$ cat src/rtl/ibex_wb_pkg.sv
// ibex_wb_pkg: shared types and constants for the register-file writeback arbiter.
//   REG_ADDR_W  : register address width (5)
//   WB_DATA_W   : stored load-data width. DataWidth must not exceed this value.
//   REG_ZERO    : address of the hard-wired zero register
//   wb_entry_t  : one load-queue entry {valid, waddr, data, filled, killed, err}
package ibex_wb_pkg;

    localparam int unsigned REG_ADDR_W = 5;
    localparam int unsigned WB_DATA_W  = 32;
    localparam int unsigned NUM_REGS   = 1 << REG_ADDR_W;

    localparam logic [REG_ADDR_W-1:0] REG_ZERO = '0;

    typedef struct packed {
        logic                  valid;
        logic [REG_ADDR_W-1:0] waddr;
        logic [WB_DATA_W-1:0]  data;
        logic                  filled;
        logic                  killed;
        logic                  err;
    } wb_entry_t;

    // A write to x0, or to x16..x31 in a 16-register file, must not reach the register file.
    function automatic logic wb_write_suppressed(input logic [REG_ADDR_W-1:0] waddr,
                                                 input logic                  rv32e);
        return (waddr == REG_ZERO) || (rv32e && waddr[REG_ADDR_W-1]);
    endfunction

endpackage

$ cat src/rtl/ibex_wb_load_queue.sv
// ibex_wb_load_queue: in-order queue of outstanding loads with a pending-destination
// scoreboard. Entries are allocated at issue, filled by responses in issue order and
// drained at the head when the parent asserts pop.
//   clk_i, rst_i        : clock, asynchronous active-high reset
//   ex_we, ex_waddr     : ALU writeback, kills older entries targeting the same register
//   issue, issue_waddr  : load issue (ignored while the queue is full)
//   rvalid, rdata, rerr : load response for the entry at the fill pointer
//   pop                 : remove the head entry this cycle
//   issue_ready_c       : queue has a free entry (decode of the occupancy register)
//   head_*_c            : fields of the entry at the drain pointer
//   fill_head_c         : the next response would fill the head entry
//   pending_c           : bit r set while a live (unkilled) entry targets register r
//   protocol_err        : sticky, a response arrived with no unfilled entry
module ibex_wb_load_queue
    import ibex_wb_pkg::*;
#(
    parameter int unsigned LoadQDepth = 2,
    parameter int unsigned DataWidth  = 32
) (
    input  logic                  clk_i,
    input  logic                  rst_i,
    input  logic                  ex_we,
    input  logic [REG_ADDR_W-1:0] ex_waddr,
    input  logic                  issue,
    input  logic [REG_ADDR_W-1:0] issue_waddr,
    input  logic                  rvalid,
    input  logic [DataWidth-1:0]  rdata,
    input  logic                  rerr,
    input  logic                  pop,
    output logic                  issue_ready_c,
    output logic                  head_valid_c,
    output logic                  head_filled_c,
    output logic                  head_killed_c,
    output logic                  head_err_c,
    output logic [REG_ADDR_W-1:0] head_waddr_c,
    output logic [DataWidth-1:0]  head_data_c,
    output logic                  fill_head_c,
    output logic [NUM_REGS-1:0]   pending_c,
    output logic                  protocol_err
);

    localparam int unsigned PtrW = (LoadQDepth > 1) ? $clog2(LoadQDepth) : 1;
    localparam int unsigned CntW = PtrW + 1;

    wb_entry_t       entries_q [LoadQDepth];
    logic [PtrW-1:0] alloc_ptr_q;
    logic [PtrW-1:0] fill_ptr_q;
    logic [PtrW-1:0] drain_ptr_q;
    logic [CntW-1:0] count_q;

    wb_entry_t head;
    wb_entry_t fill_ent;
    logic      fill_ok;
    logic      do_alloc;
    logic      do_fill;

    // Entries between fill and alloc are the unfilled ones, so checking the slot at the
    // fill pointer is enough to know whether any unfilled entry exists.
    assign head     = entries_q[drain_ptr_q];
    assign fill_ent = entries_q[fill_ptr_q];
    assign fill_ok  = fill_ent.valid && !fill_ent.filled;
    assign do_alloc = issue && issue_ready_c;
    assign do_fill  = rvalid && fill_ok;

    assign issue_ready_c = (count_q != CntW'(LoadQDepth));
    assign fill_head_c   = fill_ok && (fill_ptr_q == drain_ptr_q);

    assign head_valid_c  = head.valid;
    assign head_filled_c = head.filled;
    assign head_killed_c = head.killed;
    assign head_err_c    = head.err;
    assign head_waddr_c  = head.waddr;
    assign head_data_c   = DataWidth'(head.data);

    // Entry storage and pointers. A pop issued together with a fill of the same slot
    // (load bypass) leaves the slot empty because the pop clear is applied last.
    always_ff @(posedge clk_i or posedge rst_i) begin
        if (rst_i) begin
            for (int i = 0; i < int'(LoadQDepth); i++) begin
                entries_q[i] <= '0;
            end
            alloc_ptr_q <= '0;
            fill_ptr_q  <= '0;
            drain_ptr_q <= '0;
            count_q     <= '0;
        end else begin
            for (int i = 0; i < int'(LoadQDepth); i++) begin
                if (ex_we && entries_q[i].valid && (entries_q[i].waddr == ex_waddr)) begin
                    entries_q[i].killed <= 1'b1;
                end
            end
            if (do_fill) begin
                entries_q[fill_ptr_q].filled <= 1'b1;
                entries_q[fill_ptr_q].data   <= WB_DATA_W'(rdata);
                entries_q[fill_ptr_q].err    <= rerr;
                fill_ptr_q                   <= fill_ptr_q + PtrW'(1);
            end
            if (pop) begin
                entries_q[drain_ptr_q] <= '0;
                drain_ptr_q            <= drain_ptr_q + PtrW'(1);
            end
            if (do_alloc) begin
                entries_q[alloc_ptr_q].valid  <= 1'b1;
                entries_q[alloc_ptr_q].waddr  <= issue_waddr;
                entries_q[alloc_ptr_q].data   <= '0;
                entries_q[alloc_ptr_q].filled <= 1'b0;
                entries_q[alloc_ptr_q].killed <= 1'b0;
                entries_q[alloc_ptr_q].err    <= 1'b0;
                alloc_ptr_q                   <= alloc_ptr_q + PtrW'(1);
            end
            count_q <= count_q + CntW'(do_alloc) - CntW'(pop);
        end
    end

    // Sticky protocol error for responses that match no outstanding load.
    always_ff @(posedge clk_i or posedge rst_i) begin
        if (rst_i) begin
            protocol_err <= 1'b0;
        end else if (rvalid && !fill_ok) begin
            protocol_err <= 1'b1;
        end
    end

    // Scoreboard decode; x0 never reports pending.
    always_comb begin
        pending_c = '0;
        for (int i = 0; i < int'(LoadQDepth); i++) begin
            if (entries_q[i].valid && !entries_q[i].killed) begin
                pending_c[entries_q[i].waddr] = 1'b1;
            end
        end
        pending_c[REG_ZERO] = 1'b0;
    end

endmodule

$ cat src/rtl/ibex_wb_arbiter.sv
// ibex_wb_arbiter: merges ALU writebacks and in-order load responses into the single
// register-file write port and exports the pending-load scoreboard.
// Optional feature: define IBEX_WB_LOAD_BYPASS_EN to write a head-entry load response
// straight to the write port one cycle earlier when the port is otherwise idle.
//   clk_i, rst_i                  : clock, asynchronous active-high reset
//   ex_we_i/ex_waddr_i/ex_wdata_i : ALU writeback (highest priority)
//   lsu_issue_i/lsu_issue_waddr_i : load issue, allocates a queue entry
//   lsu_issue_ready_o             : queue has a free entry
//   lsu_rvalid_i/rdata_i/err_i    : load response, in issue order
//   waddr_a_o/wdata_a_o/we_a_o    : registered register-file write port
//   pending_o                     : registers with a live outstanding load
//   protocol_err_o                : sticky, response with no outstanding load
module ibex_wb_arbiter
    import ibex_wb_pkg::*;
#(
    parameter bit          RV32E      = 1'b0,
    parameter int unsigned DataWidth  = 32,
    parameter int unsigned LoadQDepth = 2
) (
    input  logic                  clk_i,
    input  logic                  rst_i,
    input  logic                  ex_we_i,
    input  logic [REG_ADDR_W-1:0] ex_waddr_i,
    input  logic [DataWidth-1:0]  ex_wdata_i,
    input  logic                  lsu_issue_i,
    input  logic [REG_ADDR_W-1:0] lsu_issue_waddr_i,
    output logic                  lsu_issue_ready_o,
    input  logic                  lsu_rvalid_i,
    input  logic [DataWidth-1:0]  lsu_rdata_i,
    input  logic                  lsu_err_i,
    output logic [REG_ADDR_W-1:0] waddr_a_o,
    output logic [DataWidth-1:0]  wdata_a_o,
    output logic                  we_a_o,
    output logic [NUM_REGS-1:0]   pending_o,
    output logic                  protocol_err_o
);

    logic                  pop;
    logic                  head_valid;
    logic                  head_filled;
    logic                  head_killed;
    logic                  head_err;
    logic [REG_ADDR_W-1:0] head_waddr;
    logic [DataWidth-1:0]  head_data;
    logic                  fill_head;

    logic                  we_q,    we_d;
    logic [REG_ADDR_W-1:0] waddr_q, waddr_d;
    logic [DataWidth-1:0]  wdata_q, wdata_d;

    ibex_wb_load_queue #(
        .LoadQDepth (LoadQDepth),
        .DataWidth  (DataWidth)
    ) u_load_queue (
        .clk_i         (clk_i),
        .rst_i         (rst_i),
        .ex_we         (ex_we_i),
        .ex_waddr      (ex_waddr_i),
        .issue         (lsu_issue_i),
        .issue_waddr   (lsu_issue_waddr_i),
        .rvalid        (lsu_rvalid_i),
        .rdata         (lsu_rdata_i),
        .rerr          (lsu_err_i),
        .pop           (pop),
        .issue_ready_c (lsu_issue_ready_o),
        .head_valid_c  (head_valid),
        .head_filled_c (head_filled),
        .head_killed_c (head_killed),
        .head_err_c    (head_err),
        .head_waddr_c  (head_waddr),
        .head_data_c   (head_data),
        .fill_head_c   (fill_head),
        .pending_c     (pending_o),
        .protocol_err  (protocol_err_o)
    );

    // Write-port selection: ALU first, then a filled head entry. Killed or errored
    // entries are retired without a write and leave address/data untouched.
    always_comb begin
        pop     = 1'b0;
        we_d    = 1'b0;
        waddr_d = waddr_q;
        wdata_d = wdata_q;
        if (ex_we_i) begin
            we_d    = !wb_write_suppressed(ex_waddr_i, RV32E);
            waddr_d = ex_waddr_i;
            wdata_d = ex_wdata_i;
        end else if (head_valid && head_filled) begin
            pop = 1'b1;
            if (!head_killed && !head_err) begin
                we_d    = !wb_write_suppressed(head_waddr, RV32E);
                waddr_d = head_waddr;
                wdata_d = head_data;
            end
        end
`ifdef IBEX_WB_LOAD_BYPASS_EN
        // Head response on an idle port goes straight to the write registers.
        else if (lsu_rvalid_i && !lsu_err_i && fill_head && !head_killed) begin
            pop     = 1'b1;
            we_d    = !wb_write_suppressed(head_waddr, RV32E);
            waddr_d = head_waddr;
            wdata_d = lsu_rdata_i;
        end
`endif
    end

`ifndef IBEX_WB_LOAD_BYPASS_EN
    logic unused_fill_head;
    assign unused_fill_head = fill_head;
`endif

    // Registered write port.
    always_ff @(posedge clk_i or posedge rst_i) begin
        if (rst_i) begin
            we_q    <= 1'b0;
            waddr_q <= '0;
            wdata_q <= '0;
        end else begin
            we_q    <= we_d;
            waddr_q <= waddr_d;
            wdata_q <= wdata_d;
        end
    end

    assign we_a_o    = we_q;
    assign waddr_a_o = waddr_q;
    assign wdata_a_o = wdata_q;

endmodule
$ cat config.mk
export PLATFORM = ihp-sg13g2
export DESIGN_NAME = ibex_wb_arbiter
export DESIGN_NICKNAME = d
export VERILOG_FILES = /design/src/rtl/ibex_wb_pkg.sv /design/src/rtl/ibex_wb_load_queue.sv /design/src/rtl/ibex_wb_arbiter.sv
export SDC_FILE = /design/constraint.sdc
export NUM_CORES = 1
export LEC_CHECK = 0
export BUFFER_PORTS_ARGS = -buffer_cell sg13g2_buf_2
export CORE_MARGIN = 22
export CORE_UTILIZATION = 30
export DETAILED_ROUTE_END_ITERATION = 8
export PLACE_DENSITY = 0.57
export SYNTH_ARGS = -nofsm -noshare
export SYNTH_HDL_FRONTEND = slang
export SYNTH_SLANG_ARGS = --single-unit
export TNS_END_PERCENT = 30
$ cat constraint.sdc
create_clock -name clk_i -period 3.64 [get_ports clk_i]
set_input_delay 0.546 -clock clk_i [delete_from_list [all_inputs] [get_ports clk_i]]
set_output_delay 0.546 -clock clk_i [all_outputs]
set_load 0.05 [all_outputs]
-- Yosys cells after proc, flatten, opt, wreduce, memory -nomap -nowiden
Index checks and enable logic that the tools add are counted.
- bits in registers: 126
- equal/unequal tests: 3
- reductions and logical operators: 30
- mux-type cells: 57
- magnitude comparators: 10
- add/subtract/negate cells: 5
- bitwise gates (word level): 6
- operators by type and width (kind ; number):
    $bwmux 82 ; 9
    $demux 41 s1 ; 10
    $mux 41 ; 8
    $mux 82 ; 3
    $mux 32 ; 5
    $and 82x82->82 ; 1
    $not 82->82 ; 1
    $mux 35 ; 2
    $mux 40 ; 1
    $or 32x32->32 ; 1
    $logic_and 1x1->1 ; 17
    $mux 5 ; 3
    $lt 5x6->1 const B ; 2
    $mux 1 ; 11
    $demux 1 s5 ; 2
    $eq 5x5->1 ; 2
    $ge 5x1->1 const B ; 2
    $logic_not 5->1 ; 2
    $logic_not 1->1 ; 8
    $ge 2x2->1 const B ; 3
    $lt 2x1->1 const B ; 3
    $mux 3 ; 2
    $not 1->2 ; 3
    $reduce_bool 2->1 ; 2
    other kinds (6) ; 8

-- Logic depth before layout (Yosys ltp)
Gate-level depths: netlist (run 1).
- word-level depth: 18
- gate-level depth with buffers: 8

-- Modules after synthesis
Synthesis (run 1) repeated with hierarchy kept, for this count alone.
- cells, all modules: 706
- area total of the unflattened synthesis: 12495.0 um^2
- modules (own cells, without submodules) (module ; cells each ; area an instance (um^2) ; times used ; sequential area each (um^2)):
    ibex_wb_load_queue ; 575 ; 9002.3 ; 1 ; 4311.0
    ibex_wb_arbiter ; 131 ; 3492.7 ; 1 ; 1861.6

-- Worst setup path before layout (run 1)
Ideal clock, no wire load.
- kind: flip-flop to output port
- start: reg u_load_queue.entries_q[40] in the netlist's numbering
- end: out pending_o[13]
- path slack: 2.034 ns
- data arrival time: 1.060 ns
- required time: 3.094 ns
- path buffers: 0
- cell stages (with the launch flop): 5
- cell sequence: dfrbpq_1 nor2b_1 and2_1 nand2_1 o21ai_1
- longest elaborated chain between the ends: 2
- RTL lines (item ; line ; text):
    from (decl) ; ibex_wb_load_queue.sv:45 ; wb_entry_t entries_q [LoadQDepth];
    $logic_and 1x1->1 ; ibex_wb_load_queue.sv:128 ; if (entries_q[i].valid && !entries_q[i].killed) begin
    $mux 32 ; ibex_wb_load_queue.sv:128 ;
    to (decl) ; ibex_wb_arbiter.sv:34 ; output logic [NUM_REGS-1:0] pending_o,
No other way between the ends.

-- Worst setup path in the final report (run 1)
- start: reg u_load_queue.entries_q[40] in the netlist's numbering
- end: out pending_o[2]
The elaborated chain is that of the path after synthesis.

==> results of run 1 <==
through the flow:
stage               total power [mW]  area [µm²]  worst slack (ps)
floorplan                       4.35       12200               731
global placement                4.83       13500              1670
detailed placement              4.85       13500              1620
CTS                             6.68       15000              1500
global route                    6.96       15000              1360
finish                          6.63       15000              1540
report_power, final:
part,switching (mW),internal (mW)
sequential,0.218,2.60
combinational,1.29,0.697
clock,0.517,1.30
layout by cell type, fill, tap and decap left out, drive strengths merged:
| master | instances |
|---|---|
| nor3 | 7 |
| buf | 279 |
| nor2b | 41 |
| dfrbpq | 126 |
| a21oi | 105 |
| a221oi | 1 |
| xnor2 | 4 |
| nor2 | 10 |
| and3 | 2 |
| a21o | 4 |
| and2 | 9 |
| nand4 | 6 |
| xor2 | 10 |
| nor4 | 5 |
| or2 | 1 |
| nand3 | 6 |
| a22oi | 1 |
| inv | 23 |
| nand2b | 3 |
| nand3b | 3 |
| o21ai | 76 |
| tielo | 1 |
| mux2 | 48 |
| nand2 | 212 |
registers in the layout, summed over array words and instances (netlist names):
name                       flops
u_load_queue.entries_q        82
wdata_a_o                     32
waddr_a_o                      5
u_load_queue.count_q           2
u_load_queue.alloc_ptr_q       1
u_load_queue.drain_ptr_q       1
u_load_queue.fill_ptr_q        1
u_load_queue.protocol_err      1
we_a_o                         1
cell usage after synthesis (4+ instances only):
| cell type | instances |
|---|---|
| nand2_1 | 212 |
| dfrbpq_1 | 126 |
| a21oi_1 | 105 |
| o21ai_1 | 76 |
| mux2_1 | 48 |
| nor2b_1 | 40 |
| buf_2 | 26 |
| buf_1 | 24 |
| inv_1 | 21 |
| xor2_1 | 10 |
| and2_1 | 9 |
| nor2_1 | 8 |
| buf_4 | 6 |
| nand3_1 | 6 |
| nand4_1 | 6 |
| nor4_1 | 5 |
| a21o_1 | 4 |
| buf_8 | 4 |
| nor3_1 | 4 |
| xnor2_1 | 4 |
metal layers:
| metal | share of wire, % | up-vias | track usage [%] | routed length [µm] |
|---|---|---|---|---|
| Metal1 | - | 3075 | - | - |
| Metal2 | 50 | 2658 | 15.5 | 14900 |
| Metal3 | 47 | 108 | 10.9 | 14100 |
| Metal4 | 2.3 | 0 | 0.100 | 689 |
| Metal5 | 0 | - | 0 | 0 |
final timing paths:
kind / to / cells past startpoint
max: pending_o[2] / 4
min: u_load_queue.entries_q[67]$_DFF_PP0_ / 2
max reg2reg: wdata_a_o[0]$_DFFE_PP0P_ / 7
min reg2reg: u_load_queue.entries_q[67]$_DFF_PP0_ / 2
max in group asynchronous: wdata_a_o[16]$_DFFE_PP0P_ / 5
min in group asynchronous: u_load_queue.alloc_ptr_q$_DFFE_PP0P_ / 2
worst max-delay path, delay by kind of cell (launching register included):
family / cells / cell delay [ps]
AND/OR/NAND/NOR: 2 / 570
AO/OA/AOI/OAI: 1 / 190
buffers and inverters: 1 / 180
flip-flops: 1 / 240
kinds of logic after synthesis:
group	share of synthesized area, %
AOI/OAI and AO/OA	14.0
xor gates and xnor gates	1.66
buffers and inverters	6.87
DFF	50.4
muxes	7.11
other	0.0593
and+or+nand+nor	19.9
layout make-up:
type	instances	area, µm²	area share, %
Multi-Input combinational cell	554	5230	34.9
Tie cell	1	7.26	0.0485
Clock buffer	49	1500	10.0
Timing Repair Buffer	230	1940	13.0
Sequential cell	126	6170	41.2
Inverter	21	114	0.763
Clock inverter	2	10.9	0.0727
==> impl_results.md, run 1 <==
- Die H: 246 µm
- Fmax: 477 MHz
- Reg2reg start: u_load_queue.drain_ptr_q$_DFFE_PP0P_
- Gr ovfl total: 0
- Synth Net Count: 845
- Area leader, netlist: dfrbpq_1
- Post-CTS sizing: 0
- Worst setup path start: u_load_queue.entries_q[40]$_DFF_PP0_
- R2R Setup Slk: 1650 ps
- Final ANT Viol Nets: 0
- Setup tns final: 0 ps
- Core area: 40,400 µm²
- Crit end category: output pin
- RSZ-0062 raised after global routing: false
- Final std cells w/o fill: 983
- Initial Utilization: 30.3%
- Nets: 1,063
- Cell area after synthesis: 12,200 µm²
- Slew Limit Fails: 0
- Post-cts hold buffer count: 0
- Chip Width: 246 µm
- Final WL: 29.8 mm
- DP Cell Count: 932
- Hold Crit Class: register to register
- Num CTS Buffers: 49
- Post-DP HPWL: 23.5 mm
- I/O Pins: 152
- Max-fanout violation count: 1
- Final core utilization: 37.1%
- Number of well taps: 0
- Worst hold start: u_load_queue.entries_q[67]$_DFF_PP0_
- Maximum vdd drop: 8.54 mV
- CP max stage cell: nand3_1
- Yosys warning count: 1
- Synth Instances: 765
- Die area: 60,500 µm²
- Vias in the first global route: 6,260
- Critical-path cell list: nor2b_1 -> nand3_1 -> o21ai_1 -> buf_2
- Count of input and output buffers: 150
- Outcome: complete, but fails checks
- Final worst clock skew: 4.75 ps
- Yosys cell types: 31
- Initial antenna violation count: 0
- Critical Path AT: 1550 ps
- Number of detailed-route iterations in the first pass: 4
- WHS: 293 ps
- Worst-Margin Slew: 750 ps
- CTS Root Cell: buf_8
- CP Launch Type: register
- Critical path data required time: 3090 ps
- Filler cell count: 2,613
- Htree depth: 5
- Crit-path max FO: 8
- Final min period: 2100 ps
- Share of cells above drive strength 1: 20.9%
- Detailed Route Iter0 Violations: 241
- Period utilization: 57.6%
- Seq/Total Area, Yosys: 50.4%
- Post-CTS Setup Repair Bufs: 0
- Count of final hold-check violations: 0
- FP Rows: 53
- GP Congestion: 0.528
- Via density per instance: 5.94
- Failing checks: max-fanout violations
- Total global-route track usage: 6.51%
- Pin count of the biggest net entering global routing: 17
- Post-synth top area share: 50.4%
- Slew headroom: 70.1%
- Area Overhead vs Synth: 22.3%
- Cell Pwr Density: 443 nW/µm²
- Top cells by area, synth: dfrbpq_1 (50%), nand2_1 (13%), a21oi_1 (7.8%), mux2_1 (7.1%), o21ai_1 (5.6%)
- Clk sinks: 126
- CP Class: register to output pin
- Worst skew pair latency: 370 ps
- Avg Inst Size Synth: 16.0 µm²
- Critical Path Max Stage Delay: 370 ps
- Wire per inst: 30.3 µm
- Vias: 5,841
- Clock transition at path regs: 20 ps
- Antenna Cells: 0
- First-pass GRT wire length: 44.9 mm
- Clk buf depth: 3
- CTS tree: done
- Top_reg_cell synth: dfrbpq_1
- Final setup fails: 0
- Flop and latch count out of synthesis: 126
- Leak: 1670 nW
- Post-route DRC: 0
- Number of max-cap violations: 0
Power figures use the tool's default switching activity.
==> run 2, diff against run 1 <==
==> constraint.sdc (replaced) <==
create_clock -name clk_i -period 2.2 [get_ports clk_i]
set_input_delay 0.33 -clock clk_i [delete_from_list [all_inputs] [get_ports clk_i]]
set_output_delay 0.33 -clock clk_i [all_outputs]
set_load 0.05 [all_outputs]
==> impl_results.md, run 2 (synthesis results as in run 1) <==
- Outcome: complete, but fails checks (unchanged)
- Failing checks: max-fanout violations (unchanged)
- Hold Crit Class: input port to register (was register to register)
- Most common cell after layout, fill and taps aside: nand2_1 (unchanged)
- Critical path data required time: 1870 ps (was 3090 ps)
- Final ANT Viol Nets: 0 (unchanged)
- Vias: 5,868 (was 5,841)
- Wire per inst: 30.1 µm (was 30.3 µm)
- Post-DP HPWL: 23.7 mm (was 23.5 mm)
- Slew headroom: 85.2% (was 70.1%)
- CP max stage cell: nand3_1 (unchanged)
- Area Overhead vs Synth: 22.8% (was 22.3%)
- DR WL Metal3: 14.1 mm (about the same)
- Clk sinks: 126 (unchanged)
- Nets: 1,070 (was 1,063)
- Vias in the first global route: 6,266 (was 6,260)
- Gr ovfl total: 0 (unchanged)
- Post-CTS sizing: 0 (unchanged)
- Share of cells above drive strength 1: 21.5% (was 20.9%)
- Clk buf depth: 3 (unchanged)
- Number of well taps: 0 (unchanged)
- Detailed Route Iter0 Violations: 218 (was 241)
- I/O Pins: 152 (unchanged)
- Antenna Cells: 0 (unchanged)
- Period utilization: 84.5%
- Crit-path max FO: 8 (unchanged)
- Setup WS pre-CTS: 684 ps (was 1620 ps)
- Max-fanout violation count: 1 (unchanged)
- Worst-Margin Slew: 371 ps (was 750 ps)
- Num CTS Buffers: 49 (unchanged)
- Post-CTS Setup Repair Bufs: 0 (unchanged)
- Largest Register: u_load_queue.entries_q (unchanged)
- Htree depth: 5 (unchanged)
- FP Rows: 53 (unchanged)
- Core area: 40,400 µm² (unchanged)
- Post-cts hold buffer count: 0 (unchanged)
- First-pass GRT wire length: 45.6 mm (was 44.9 mm)
- Cell Pwr Density: 732 nW/µm² (was 443 nW/µm²)
- Slew Limit Fails: 0 (unchanged)
- Final setup fails: 0 (unchanged)
- Filler cell count: 2,634 (was 2,613)
- Die H: 246 µm (unchanged)
- Pin count of the biggest net entering global routing: 17 (unchanged)
- Final min period: 1860 ps
- DP Cell Count: 939 (was 932)
- Setup slack after layout: 341 ps (was 1540 ps)
- Final WL: 29.8 mm (about the same)
- CTS Root Cell: buf_8 (unchanged)
- Max FFs per register: 82 (unchanged)
- WHS: 134 ps (was 293 ps)
- Metal2 WL: 15.1 mm (was 14.9 mm)
- Leak: 1660 nW (was 1670 nW)
- Initial Utilization: 30.3% (unchanged)
- Max layer used: Metal4 (unchanged)
- Total power: 11.0 mW (was 6.63 mW)
- Chip Width: 246 µm (unchanged)
- Count of input and output buffers: 150 (unchanged)
- Total global-route track usage: 6.60% (was 6.51%)
- Critical-path cell list: nor2b_1 -> nand3_1 -> o21ai_1 -> buf_2 (unchanged)
- Critical Path AT: 1530 ps (was 1550 ps)
- Metal4 routed WL: 569 µm (was 689 µm)
- CP Class: register to output pin (unchanged)
- Post-route DRC: 0 (unchanged)
- Count of final hold-check violations: 0 (unchanged)
- Maximum vdd drop: 24.0 mV (was 8.54 mV)
- Most frequent cells in the layout: nand2_1 (212), buf_2 (157), dfrbpq_1 (126), a21oi_1 (105), buf_1 (80) (was nand2_1 (212), buf_2 (150), dfrbpq_1 (126), a21oi_1 (105), buf_1 (80))
- Via density per instance: 5.93 (was 5.94)
- Fmax: 538 MHz
- CTS tree: done (unchanged)
- CP Launch Type: register (unchanged)
- Number of detailed-route iterations in the first pass: 4 (unchanged)
- Final std cells w/o fill: 990 (was 983)
- GP Congestion: 0.531 (was 0.528)
- Critical Path Max Stage Delay: 360 ps (was 370 ps)
- Die area: 60,500 µm² (unchanged)
- Worst skew pair latency: 370 ps (about the same)
- Final worst clock skew: 6.36 ps (was 4.75 ps)
- Crit end category: output pin (unchanged)
- Clock transition at path regs: 20 ps (about the same)
- Number of max-cap violations: 0 (unchanged)
- Setup tns final: 0 ps (unchanged)
- Initial antenna violation count: 0 (unchanged)
- RSZ-0062 raised after global routing: false (unchanged)
[run 2: cell types whose count changed in the layout (fill, tap and decap cells not counted), sizes merged]
cell / change
buf: +7
[run 2: critical path: cells and delay by family, from the launching register on]
| kind | cells | cell delay, ps |
|---|---|---|
| simple gates | 2 | 560 |
| flops | 1 | 250 |
| buf+inv | 1 | 180 |
| compound gates | 1 | 170 |
[run 2: metrics by stage]
step	area, µm²	util, %
finish	15000	37.2
global route	15000	37.2
CTS	15000	37.2
detailed placement	13500	33.5
global placement	13500	33.5
floorplan	12300	-
[run 2: layer usage]
| metal | vias up | GRT usage [%] |
|---|---|---|
| Metal1 | 3090 | - |
| Metal2 | 2695 | 15.8 |
| Metal3 | 83 | 11.1 |
| Metal4 | 0 | 0.0214 |
| Metal5 | - | 0 |
[run 2: final cells by class]
type	instances	area, µm²	share of cell area, %
flip-flops and latches	126	6170	41.0
multi-input cells	554	5230	34.7
repair buffers	237	2000	13.3
clock buffers	49	1500	10.0
inverters	21	116	0.772
clock inverters	2	10.9	0.0724
tie cells	1	7.26	0.0482
[run 2: worst paths after layout]
path / slack, ps / startpoint / endpoint / cells past startpoint
max: 340 / u_load_queue.entries_q[40]$_DFF_PP0_ / pending_o[30] / 4
min: 130 / lsu_issue_waddr_i[1] / u_load_queue.entries_q[36]$_DFF_PP0_ / 3
max reg2reg: 690 / u_load_queue.drain_ptr_q$_DFFE_PP0P_ / wdata_a_o[5]$_DFFE_PP0P_ / 7
min reg2reg: 280 / u_load_queue.protocol_err$_DFFE_PP0P_ / u_load_queue.protocol_err$_DFFE_PP0P_ / 1
max in group asynchronous: 1270 / rst_i / u_load_queue.entries_q[17]$_DFF_PP0_ / 5
min in group asynchronous: 370 / rst_i / u_load_queue.entries_q[50]$_DFF_PP0_ / 3
[run 2: where the power goes]
group | internal (mW) | total (mW) | switching (mW)
clock | 2.15 | 3.04 | 0.883
combinational | 1.17 | 3.30 | 2.13
sequential | 4.31 | 4.67 | 0.364
